<file path="src/rtl/imm_gen_unit_pkg.sv">
// Shared types and constants for the VCPU-32 immediate generator.
// Field positions use the instruction's MSB-first (bit 0 = MSB) numbering.
package imm_gen_unit_pkg;

    localparam int WORD_LENGTH = 32;

    localparam logic [5:0] OP_NOP   = 6'h00;
    localparam logic [5:0] OP_LDI   = 6'h01;
    localparam logic [5:0] OP_ADDIL = 6'h02;
    localparam logic [5:0] OP_ALUI  = 6'h03;
    localparam logic [5:0] OP_MEM   = 6'h04;
    localparam logic [5:0] OP_BR    = 6'h05;
    localparam logic [5:0] OP_SHF   = 6'h06;

    typedef enum logic [2:0] {
        FMT_NONE,
        FMT_U22,
        FMT_L22,
        FMT_S18,
        FMT_S12,
        FMT_S19,
        FMT_U5
    } imm_fmt_t;

    localparam int OPC_MSB = 0;
    localparam int OPC_LSB = 5;
    localparam int U22_MSB = 10;
    localparam int S19_MSB = 13;
    localparam int S18_MSB = 14;
    localparam int S12_MSB = 20;
    localparam int U5_MSB  = 27;
    localparam int FLD_LSB = 31;

    localparam int L22_SHAMT = 10;
    localparam int S19_SHAMT = 2;

    function automatic imm_fmt_t decode_fmt(input logic [5:0] op);
        imm_fmt_t f;
        f = FMT_NONE;
        unique case (1'b1)
            (op == OP_LDI):   f = FMT_U22;
            (op == OP_ADDIL): f = FMT_L22;
            (op == OP_ALUI):  f = FMT_S18;
            (op == OP_MEM):   f = FMT_S12;
            (op == OP_BR):    f = FMT_S19;
            (op == OP_SHF):   f = FMT_U5;
            default:          f = FMT_NONE;
        endcase
        return f;
    endfunction

endpackage

</file>
<file path="src/rtl/imm_gen_unit_if.sv">
// Decode-side bus of the immediate generator: advance, instruction in,
// registered immediate and valid flag out.
interface imm_gen_unit_if;
    import imm_gen_unit_pkg::*;

    logic                   en;
    logic [0:WORD_LENGTH-1] instr;
    logic [0:WORD_LENGTH-1] y;
    logic                   y_vld;

    modport master (
        output en,
        output instr,
        input  y,
        input  y_vld
    );

    modport slave (
        input  en,
        input  instr,
        output y,
        output y_vld
    );

endinterface

</file>
<file path="src/rtl/imm_gen_unit_sign_ext.sv">
// Extends a W-bit signed immediate field to a full word, either as plain
// two's complement or with the sign carried in the field LSB (low-sign).
module imm_sign_ext
    import imm_gen_unit_pkg::*;
#(
    parameter int W        = 12,
    parameter bit LOW_SIGN = 1'b0
) (
    input  logic [W-1:0]           field_i,
    output logic [WORD_LENGTH-1:0] value_o
);

    logic [W-1:0] tc_w;

    // Low-sign value mag - sign*2^(W-1) is simply {sign, mag} in two's complement.
    generate
        if (LOW_SIGN) begin : g_low
            assign tc_w = {field_i[0], field_i[W-1:1]};
        end else begin : g_tc
            assign tc_w = field_i;
        end
    endgenerate

    assign value_o = {{(WORD_LENGTH-W){tc_w[W-1]}}, tc_w};

endmodule

</file>
<file path="src/rtl/imm_gen_unit.sv">
// VCPU-32 immediate generator: opcode decode, field extract, registered result.
// Define IMMGEN_LOW_SIGN_EN to use low-sign encoding for S18/S12/S19.
module imm_gen_unit
    import imm_gen_unit_pkg::*;
(
    input logic           clk,
    input logic           rst_n,
    imm_gen_unit_if.slave bus
);

`ifdef IMMGEN_LOW_SIGN_EN
    localparam bit LowSign = 1'b1;
`else
    localparam bit LowSign = 1'b0;
`endif

    imm_fmt_t               fmt;
    logic [0:WORD_LENGTH-1] s18_w;
    logic [0:WORD_LENGTH-1] s12_w;
    logic [0:WORD_LENGTH-1] s19_w;
    logic [0:WORD_LENGTH-1] y_d;
    logic [0:WORD_LENGTH-1] y_q;
    logic                   vld_d;
    logic                   vld_q;
    logic                   unused_bits;

    assign fmt = decode_fmt(bus.instr[OPC_MSB:OPC_LSB]);
    assign unused_bits = ^bus.instr[OPC_LSB+1:U22_MSB-1];

    imm_sign_ext #(
        .W        (FLD_LSB-S18_MSB+1),
        .LOW_SIGN (LowSign)
    ) u_s18 (
        .field_i (bus.instr[S18_MSB:FLD_LSB]),
        .value_o (s18_w)
    );

    imm_sign_ext #(
        .W        (FLD_LSB-S12_MSB+1),
        .LOW_SIGN (LowSign)
    ) u_s12 (
        .field_i (bus.instr[S12_MSB:FLD_LSB]),
        .value_o (s12_w)
    );

    imm_sign_ext #(
        .W        (FLD_LSB-S19_MSB+1),
        .LOW_SIGN (LowSign)
    ) u_s19 (
        .field_i (bus.instr[S19_MSB:FLD_LSB]),
        .value_o (s19_w)
    );

    always_comb begin
        y_d   = '0;
        vld_d = 1'b1;
        unique case (fmt)
            FMT_U22: y_d = {{U22_MSB{1'b0}},
                            bus.instr[U22_MSB:FLD_LSB]};
            FMT_L22: y_d = {bus.instr[U22_MSB:FLD_LSB],
                            {L22_SHAMT{1'b0}}};
            FMT_S18: y_d = s18_w;
            FMT_S12: y_d = s12_w;
            FMT_S19: y_d = {s19_w[S19_SHAMT:WORD_LENGTH-1],
                            {S19_SHAMT{1'b0}}};
            FMT_U5:  y_d = {{U5_MSB{1'b0}},
                            bus.instr[U5_MSB:FLD_LSB]};
            default: vld_d = 1'b0;
        endcase
    end

    always_ff @(posedge clk or negedge rst_n) begin
        if (!rst_n) begin
            y_q   <= '0;
            vld_q <= 1'b0;
        end else if (bus.en) begin
            y_q   <= y_d;
            vld_q <= vld_d;
        end
    end

    assign bus.y     = y_q;
    assign bus.y_vld = vld_q;

endmodule

</file>
<file path="src/flat_wrapper.sv">
// flat-port wrapper written by rule: the top's interface ports become plain ports
module imm_gen_unit_flat import imm_gen_unit_pkg::*;
  (clk, rst_n, bus_en, bus_instr, bus_y, bus_y_vld);
  imm_gen_unit_if bus_i ();
  input logic clk;
  input logic rst_n;
  input wire logic [$bits(bus_i.en)-1:0] bus_en;
  input wire logic [$bits(bus_i.instr)-1:0] bus_instr;
  output wire logic [$bits(bus_i.y)-1:0] bus_y;
  output wire logic [$bits(bus_i.y_vld)-1:0] bus_y_vld;
  assign bus_i.en = bus_en;
  assign bus_i.instr = bus_instr;
  assign bus_y = bus_i.y;
  assign bus_y_vld = bus_i.y_vld;
  imm_gen_unit u_core (.clk(clk), .rst_n(rst_n), .bus(bus_i));
endmodule
</file>
<file path="config.mk">
export PLATFORM = ihp-sg13g2
export DESIGN_NAME = imm_gen_unit_flat
export DESIGN_NICKNAME = d
export VERILOG_FILES = /design/src/rtl/imm_gen_unit_pkg.sv /design/src/rtl/imm_gen_unit_if.sv /design/src/rtl/imm_gen_unit_sign_ext.sv /design/src/rtl/imm_gen_unit.sv /design/src/flat_wrapper.sv
export SDC_FILE = /design/constraint.sdc
export NUM_CORES = 1
export LEC_CHECK = 0
export BUFFER_PORTS_ARGS = -buffer_cell sg13g2_buf_2
export CAP_MARGIN = 20
export CORE_UTILIZATION = 46
export CTS_BUF_LIST = sg13g2_buf_16
export DETAILED_ROUTE_END_ITERATION = 12
export PLACE_DENSITY = 0.77
export SYNTH_ARGS = -nofsm -noshare
export SYNTH_HDL_FRONTEND = slang
export SYNTH_SLANG_ARGS = --single-unit
export TNS_END_PERCENT = 10
</file>
<file path="constraint.sdc">
create_clock -name clk -period 0.85 [get_ports clk]
set_input_delay 0.0425 -clock clk [delete_from_list [all_inputs] [get_ports clk]]
set_output_delay 0.0425 -clock clk [all_outputs]
set_load 0.01 [all_outputs]
</file>
==> flow_summary.yaml, run 1 <==
timing:
  finalCriticalPeriod_ns: 0.792
  hold_viol: 0
  skew_ns: 0
  hold_ws_ns: 0.0437
  worst_slack_ns: 0.0579
  fmax_mhz: 1260
  rsz0062_at_grt: "false"
  finalSetupViolCount: 0
  worst_pin_slew_ns: 0.224
  period_share: 0.932
  setup_tns_ns: 0
  drv_fanout: 0
  slew-limit-headroom: 0.910
  slew_violations: 0
synth:
  syn_nets: 225
  synth-simple-area-share: 0.143
  synth_xor_area_frac: 0.00454
  synth.distinct_cells: 26
  synth_comb_area_leader: "compound AO/OA/AOI/OAI gates"
  yosys_warnings: 1
  yosysMostFrequentCell: "a22oi_1"
  yosys-top-cells-count: "35 x a22oi_1, 33 x dfrbpq_1, 30 x inv_1, 14 x a21oi_1, 11 x nand2_1"
  yosysTopAreaCellShare: 0.505
  synthMuxAreaShare: 0.0187
  synth_area_leaders: "dfrbpq_1 51%, a22oi_1 12%, inv_1 5.1%"
  synth_ff_type: "dfrbpq_1"
  synth_seq_area_share: 0.505
  netlist_area_sq_um: 3200
  synth-compound-area-share: 0.212
  postSynthAreaPerCell_sq_um: 16.8
  syn_inst: 190
  synth_seq_cells: 33
  synth_top_cell_by_area: "dfrbpq_1"
finish:
  post-route-util: 0.668
  nNetsFinal: 328
  area_growth_pct: 37.6
  drive_gt1_frac: 0.332
  fin_cells: 298
  num_antenna_cells: 0
  final_area_sq_um: 4400
drt:
  first_pass_iters: 4
  wl_um: 7940
  route.metal4.wl_um: 372
  drc_errors: 0
  vias: 1761
  top_layer: "Metal4"
  wire_per_inst_um: 26.6
  ant_nets: 0
  avgViaCountPerCell: 5.91
  first_iter_violations: 150
  metal2_length_um: 4190
  wl_metal3_um: 3380
power:
  power-per-cell-area_nw_per_um2: 1090
  power_mw: 4.81
  vdd_ir_drop_max_mv: 6.59
  p_leak_nw: 170
global_routing:
  overflow: 0
  grt_usage: 0.0829
  grt_pass1_vias: 1858
  antenna_found_initial: 0
  grt_pass1_wl_um: 12500
  grt_start_max_net_pins: 9
clock_network:
  htreeDepth: 3
  cts_tree: "built"
  root_buffer: "buf_16"
  clkTransAtPathRegs_ns: 0.02
  cts_made_buffers: 9
  ctsHoldBuffers: 0
  clk_latency_ns: 0.16
  clkSinkCount: 33
  cts.path.max_buffers: 2
placed_design:
  port_buffers: 63
  gp_congestion: 0.517
  hpwlAfterDp_um: 6250
  dp_cells: 281
  dpl_cell_area_sq_um: 3950
  post-place-ws_ns: -0.0904
floorplan:
  initial_core_util: 0.486
  core-area_sq_um: 6590
  die_h_um: 118
  die_area_sq_um: 14000
  rows: 21
  fp.dieW_um: 118
  nWellTaps: 0
  io_pins: 68
worst_hold_path:
  holdPathEnd: "u_core.bus.y[30]"
  hold_depth: 2
  hp-start: "bus_en"
  hold_class: "in -> reg"
run:
  drv_cap: 0
setup_path:
  critical_path_class: "in -> reg"
  rr_worst_depth: 2
  crit_path_end_kind: "flip-flop"
  cp_max_fo: 5
  rrSetupSlack_ns: 0.39
  r2r-start: "u_core.bus.y[15]"
  r2r_end: "u_core.bus.y[15]"
  worstPathArrival_ns: 0.82
  cp.required_ns: 0.88
  cp-start-kind: "primary input"
status:
  status: "finished, final reports clean"
[metal layers]
layer,vias to the layer above,global-route usage
Metal1,912,-
Metal2,787,0.220
Metal3,62,0.124
Metal4,0,0
Metal5,-,0
[worst max path at each step]
stage | endpoint | start | slack (ns) | cells after the start
after floorplan | u_core.bus.y[19] | bus_instr[29] | -0.03 | 6
after global placement | u_core.bus.y[28] | bus_instr[29] | -0.04 | 6
after detailed placement | u_core.bus.y[18] | bus_instr[29] | -0.09 | 6
after CTS | u_core.bus.y[16] | bus_instr[29] | 0.05 | 6
after global routing | u_core.bus.y[9] | bus_instr[28] | 0.007 | 7
final | u_core.bus.y[7] | bus_instr[28] | 0.06 | 7
[cells in the final DEF (no fill, tap or decap), types with 3 or more instances in the layout]
cell type / n
nand2_1: 11
buf_2: 77
nor2_1: 5
buf_16: 9
nand2b_1: 4
mux2_2: 3
dfrbpq_1: 33
and3_1: 4
and2_1: 6
inv_1: 37
a221oi_1: 5
o21ai_1: 4
nor2b_1: 3
a21o_1: 5
a22oi_1: 35
nand3_1: 7
a21oi_1: 14
buf_8: 3
buf_1: 23
[cells by family after synthesis]
family                 count (synthesis)
AND/OR/NAND/NOR                       47
buffers and inverters                 43
multiplexers                           3
flip-flops                            33
XOR/XNOR                               1
AO/OA/AOI/OAI                         63
[cell type report]
type	count	area (sq um)
clock buffer	9	408
clock inverter	7	38.1
fill	333	2190
inverter	30	163
multi-input combinational	114	1210
sequential	33	1620
timing repair buffer	105	965
[registers in the layout (all words and copies together), names as in the netlist]
signal            cells
u_core.bus.y_vld      1
u_core.bus.y         32
[where the power goes]
group	internal [mW]	switching [mW]
clock	1.56	0.569
sequential	2.22	0.0366
combinational	0.200	0.231
total	3.97	0.836
[worst max-delay path, stage by stage]
cell,delay (ns)
buf_2,0.07
nor4_2,0.19
buf_1,0.12
a21o_1,0.12
a21oi_1,0.05
buf_2,0.12
a22oi_1,0.09
[what timing repair did]
item / in CTS / in global routing
setup buffers: 0 / 1
resized for setup: 0 / 1
setup endpoints to repair: 0 / 3
(Power assumes the default switching activity.)
==> run 2, diff against run 1 <==
- CORE_UTILIZATION: 46 -> 51
- PLACE_DENSITY: 0.77 -> 0.81
- clock period: 0.85 -> 0.8 ns (I/O delays scaled with it)
==> run 2 against run 1 <==
Compared with the run above:
- critical path type unchanged
- the flow now finishes with violations (negative setup slack)
- clock-buffer cell count stayed put
- non-clock buffer count is 7 higher
- via count is 0.23% higher
- largest power group unchanged
- final cell count is 2.3% higher
- highest routed layer unchanged
- clock power is 6% higher
- critical path depth is 1 lower
- die area is 7.0% lower
==> flow_summary.yaml, run 2 (synthesis results as in run 1) <==
status:
  status: "finished with violations"
  violations: "negative setup slack"
timing:
  worst_slack_ns: -0.0353
  finalSetupViolCount: 5
  slew_violations: 0
  finalCriticalPeriod_ns: 0.835
  period_share: 1.04
  hold_viol: 0
  fmax_mhz: 1200
  skew_ns: 0
  hold_ws_ns: 0.0575
  slew-limit-headroom: 0.904
  drv_fanout: 0
  worst_pin_slew_ns: 0.240
placed_design:
  port_buffers: 63
  hpwlAfterDp_um: 6030
  gp_congestion: 0.515
  post-place-ws_ns: -0.138
setup_path:
  cp.required_ns: 0.82
  cp_max_fo: 5
  worstPathArrival_ns: 0.86
  critical_path_class: "in -> reg"
  crit_path_top_delay_cell: "nor4_2"
  critPathTopFamily: "simple AND/OR/NAND/NOR gates"
  cpPeakStageDelay_ns: 0.23
  path_buf_inv: 2
  crit_path_end_kind: "flip-flop"
  cp-start-kind: "primary input"
  worstPathCellList: "buf_2 -> nor4_2 -> and2_2 -> buf_8 -> a221oi_1 -> a21oi_1"
clock_network:
  clk_latency_ns: 0.16
  cts_made_buffers: 9
  clkSinkCount: 33
  root_buffer: "buf_16"
  cts_tree: "built"
  cts.path.max_buffers: 2
  htreeDepth: 3
  clkTransAtPathRegs_ns: 0.02
global_routing:
  grt_start_max_net_pins: 9
  antenna_found_initial: 0
  grt_usage: 0.0851
  overflow: 0
  grt_pass1_vias: 1792
  grt_pass1_wl_um: 11700
floorplan:
  rows: 20
  nWellTaps: 0
  die_h_um: 114
  initial_core_util: 0.538
  fp.dieW_um: 114
  io_pins: 68
  die_area_sq_um: 13000
  core-area_sq_um: 5950
finish:
  post-route-util: 0.781
  seq_area_sq_um: 1620
  nNetsFinal: 335
  layout_common_cells: "69 x buf_2, 37 x inv_1, 35 x a22oi_1"
  mostFrequentLayoutCell: "buf_2"
  largest_reg_flops: 32
  fillers: 239
  area_growth_pct: 45.2
  multi_input_area_sq_um: 1230
  num_antenna_cells: 0
  drive_gt1_frac: 0.344
power:
  p_leak_nw: 128
  power-per-cell-area_nw_per_um2: 1110
  vdd_ir_drop_max_mv: 5.48
drt:
  first_iter_violations: 106
  metal2_length_um: 4320
  first_pass_iters: 4
  wl_metal3_um: 3310
  drc_errors: 0
  ant_nets: 0
  wl_um: 7920
  vias: 1765
  route.metal4.wl_um: 295
  wire_per_inst_um: 26.0
  avgViaCountPerCell: 5.79
run:
  drv_cap: 0
worst_hold_path:
  hold_class: "in -> reg"
-- run 2: metrics by stage --
| stage | power (mW) | cells | setup TNS [ns] | instance area (sq um) |
|---|---|---|---|---|
| after floorplan | 2.59 | 190 | -0.876 | 3200 |
| after global placement | 2.86 | 286 | -2.27 | 4040 |
| after detailed placement | 2.87 | 286 | -3.13 | 4040 |
| after CTS | 5.15 | 302 | 0 | 4480 |
| after global routing | 5.30 | 305 | -0.408 | 4650 |
| final | 5.15 | 305 | -0.0526 | 4650 |
-- run 2: final timing paths --
path | slack, ns | start | depth (start not counted) | end
hold reg to reg | 0.29 | u_core.bus.y_vld | 2 | u_core.bus.y_vld
setup reg to reg | 0.35 | u_core.bus.y[25] | 2 | u_core.bus.y[25]
setup / recovery | -0.04 | bus_instr[30] | 6 | u_core.bus.y[16]
max in group asynchronous | 0.40 | rst_n | 2 | u_core.bus.y[27]
min in group asynchronous | 0.12 | rst_n | 1 | u_core.bus.y[18]
hold / removal | 0.06 | bus_instr[20] | 3 | u_core.bus.y[1]
-- run 2: area by class of cell --
type                            count  share of cell area
Clock buffer                        9              0.0879
Clock inverter                      7             0.00820
Inverter                           30              0.0351
Multi-Input combinational cell    114               0.266
Sequential cell                    33               0.348
Timing Repair Buffer              112               0.255
-- run 2: power breakdown --
group          switching, mW  internal [mW]  total, mW
registers             0.0372           2.35       2.39
logic                  0.253          0.246      0.499
clock network          0.599           1.66       2.25
-- run 2: timing repair --
| item | 4_1_cts | 5_1_grt |
|---|---|---|
| endpoints found under the setup margin | 0 | 21 |
| setup buffers | 0 | 3 |
| hold buffers | 0 | 0 |
| resized for setup | 0 | 15 |
-- run 2: routing by layer --
layer	global-route usage	vias up	part of all wire
Metal1	-	922	-
Metal2	0.219	796	0.54
Metal3	0.130	47	0.42
Metal4	0.00148	0	0.037
Metal5	0	-	0
-- run 2: worst min-delay path, stage by stage --
cell and delay [ns]:
buf_2 0.06, nand2_1 0.03, a22oi_1 0.05
==> run 3, diff against run 2 <==
- clock period: 0.8 -> 0.9 ns (I/O delays scaled with it)
==> run 3 against run 2 <==
Compared with the run above:
- the run now ends clean
- worst hold slack improved by 0.0070 ns
- first-iteration DRC count grew 1.9%
- via count decreased by 1.7%
- final cell count fell by 3.0%
- largest power group unchanged
==> flow_summary.yaml, run 3 (synthesis results as in run 1) <==
status:
  status: "finished, final reports clean"
drt:
  drc_errors: 0
  wire_per_inst_um: 24.7
  avgViaCountPerCell: 5.86
  first_pass_iters: 4
  first_iter_violations: 108
  vias: 1735
  wl_um: 7310
  ant_nets: 0
timing:
  finalSetupViolCount: 0
  skew_ns: 0
  worst_pin_slew_ns: 0.229
  setup_tns_ns: 0
  hold_viol: 0
  rsz0062_at_grt: "false"
  slew_violations: 0
  drv_fanout: 0
  finalCriticalPeriod_ns: 0.784
  slew-limit-headroom: 0.909
  fmax_mhz: 1280
  period_share: 0.871
  hold_ws_ns: 0.0645
floorplan:
  rows: 20
  io_pins: 68
  fp.dieW_um: 114
  nWellTaps: 0
  die_area_sq_um: 13000
  die_h_um: 114
  core-area_sq_um: 5950
  initial_core_util: 0.538
placed_design:
  gp_congestion: 0.513
  dp_cells: 280
  port_buffers: 63
  hpwlAfterDp_um: 5960
clock_network:
  clk_latency_ns: 0.16
  cts_made_buffers: 9
  cts_setup_buffers: 0
  cts_tree: "built"
  clkTransAtPathRegs_ns: 0.02
  clkSinkCount: 33
  htreeDepth: 3
  ctsHoldBuffers: 0
  root_buffer: "buf_16"
  cts.path.max_buffers: 2
  postCtsResizedCells: 0
run:
  drv_cap: 0
setup_path:
  cpMostUsedCell: "a22oi_1"
  worstPathCellList: "buf_2 -> nor4_2 -> and2_2 -> buf_1 -> a22oi_1 -> a22oi_1"
  critical_path_class: "in -> reg"
  crit_start: "bus_instr[29]"
  cp.required_ns: 0.92
  cpPeakStageDelay_ns: 0.22
  crit_end: "u_core.bus.y[14]"
  rrSetupSlack_ns: 0.44
  cp-start-kind: "primary input"
  crit_path_end_kind: "flip-flop"
  worstPathArrival_ns: 0.80
  cp.depth: 6
  crit_path_top_delay_cell: "nor4_2"
  path_buf_inv: 2
  rr_worst_depth: 2
  critPathTopFamily: "simple AND/OR/NAND/NOR gates"
  r2r-start: "u_core.bus.y[17]"
  cp_max_fo: 4
  r2r_end: "u_core.bus.y[17]"
finish:
  nNetsFinal: 326
  post-route-util: 0.730
  largest_reg_flops: 32
  mostFrequentLayoutCell: "buf_2"
  num_antenna_cells: 0
  layout_common_cells: "73 x buf_2, 37 x inv_1, 35 x a22oi_1"
  drive_gt1_frac: 0.311
  area_growth_pct: 35.7
  fillers: 275
  fin_cells: 296
global_routing:
  antenna_found_initial: 0
  grt_usage: 0.0831
  grt_pass1_vias: 1780
  grt_start_max_net_pins: 9
  overflow: 0
  grt_pass1_wl_um: 11400
power:
  vdd_ir_drop_max_mv: 10.0
  p_leak_nw: 135
  power-per-cell-area_nw_per_um2: 1040
worst_hold_path:
  hold_class: "in -> reg"
-- run 3: cell count changes in the layout (fill, tap and decap cells not counted), sizes merged --
cell / change
buf: -9
-- run 3: layout make-up --
class | instances | area (sq um) | share of cell area
flip-flops and latches | 33 | 1620 | 0.372
inverters | 30 | 163 | 0.0376
clock buffers | 9 | 408 | 0.0940
clock inverters | 7 | 38.1 | 0.00878
repair buffers | 103 | 904 | 0.208
multi-input cells | 114 | 1210 | 0.279
-- run 3: how the worst min path moves through the flow --
stage                                  to  depth (start not counted)  slack, ns     startpoint
after global routing      u_core.bus.y[5]                          3       0.06  bus_instr[16]
final                     u_core.bus.y[2]                          3       0.06  bus_instr[19]
after floorplan           u_core.bus.y[0]                          0       0.14          rst_n
after global placement    u_core.bus.y[1]                          3       0.22  bus_instr[20]
after CTS                 u_core.bus.y[2]                          3       0.04  bus_instr[19]
after detailed placement  u_core.bus.y[2]                          3       0.23  bus_instr[19]
-- run 3: report_power, final --
group | internal (mW) | total, mW | switching, mW
clock network | 1.47 | 1.99 | 0.521
registers | 2.09 | 2.12 | 0.0311
logic | 0.182 | 0.396 | 0.213
-- run 3: worst reg2reg max path, stage delays in order, from the launching register on --
cell	delay, ns
dfrbpq_1	0.19
inv_1	0.04
a22oi_1	0.09
-- run 3: metal layers --
| metal | share of wire | up-vias | track usage | wire [um] |
|---|---|---|---|---|
| Metal5 | 0 | - | 0 | 0 |
| Metal1 | - | 903 | - | - |
| Metal3 | 0.43 | 43 | 0.124 | 3140 |
| Metal2 | 0.53 | 789 | 0.216 | 3910 |
| Metal4 | 0.036 | 0 | 0.00370 | 263 |
-- run 3: per-stage QoR --
stage          setup WS [ns]  cell area [sq um]  power [mW]
5_1_grt               0.0485               4340        4.65
4_1_cts                0.133               4340        4.54
2_1_floorplan        0.00449               3200        2.31
6_report               0.116               4340        4.51
3_3_place_gp         0.00225               3900        2.52
3_5_place_dp         -0.0467               3900        2.53
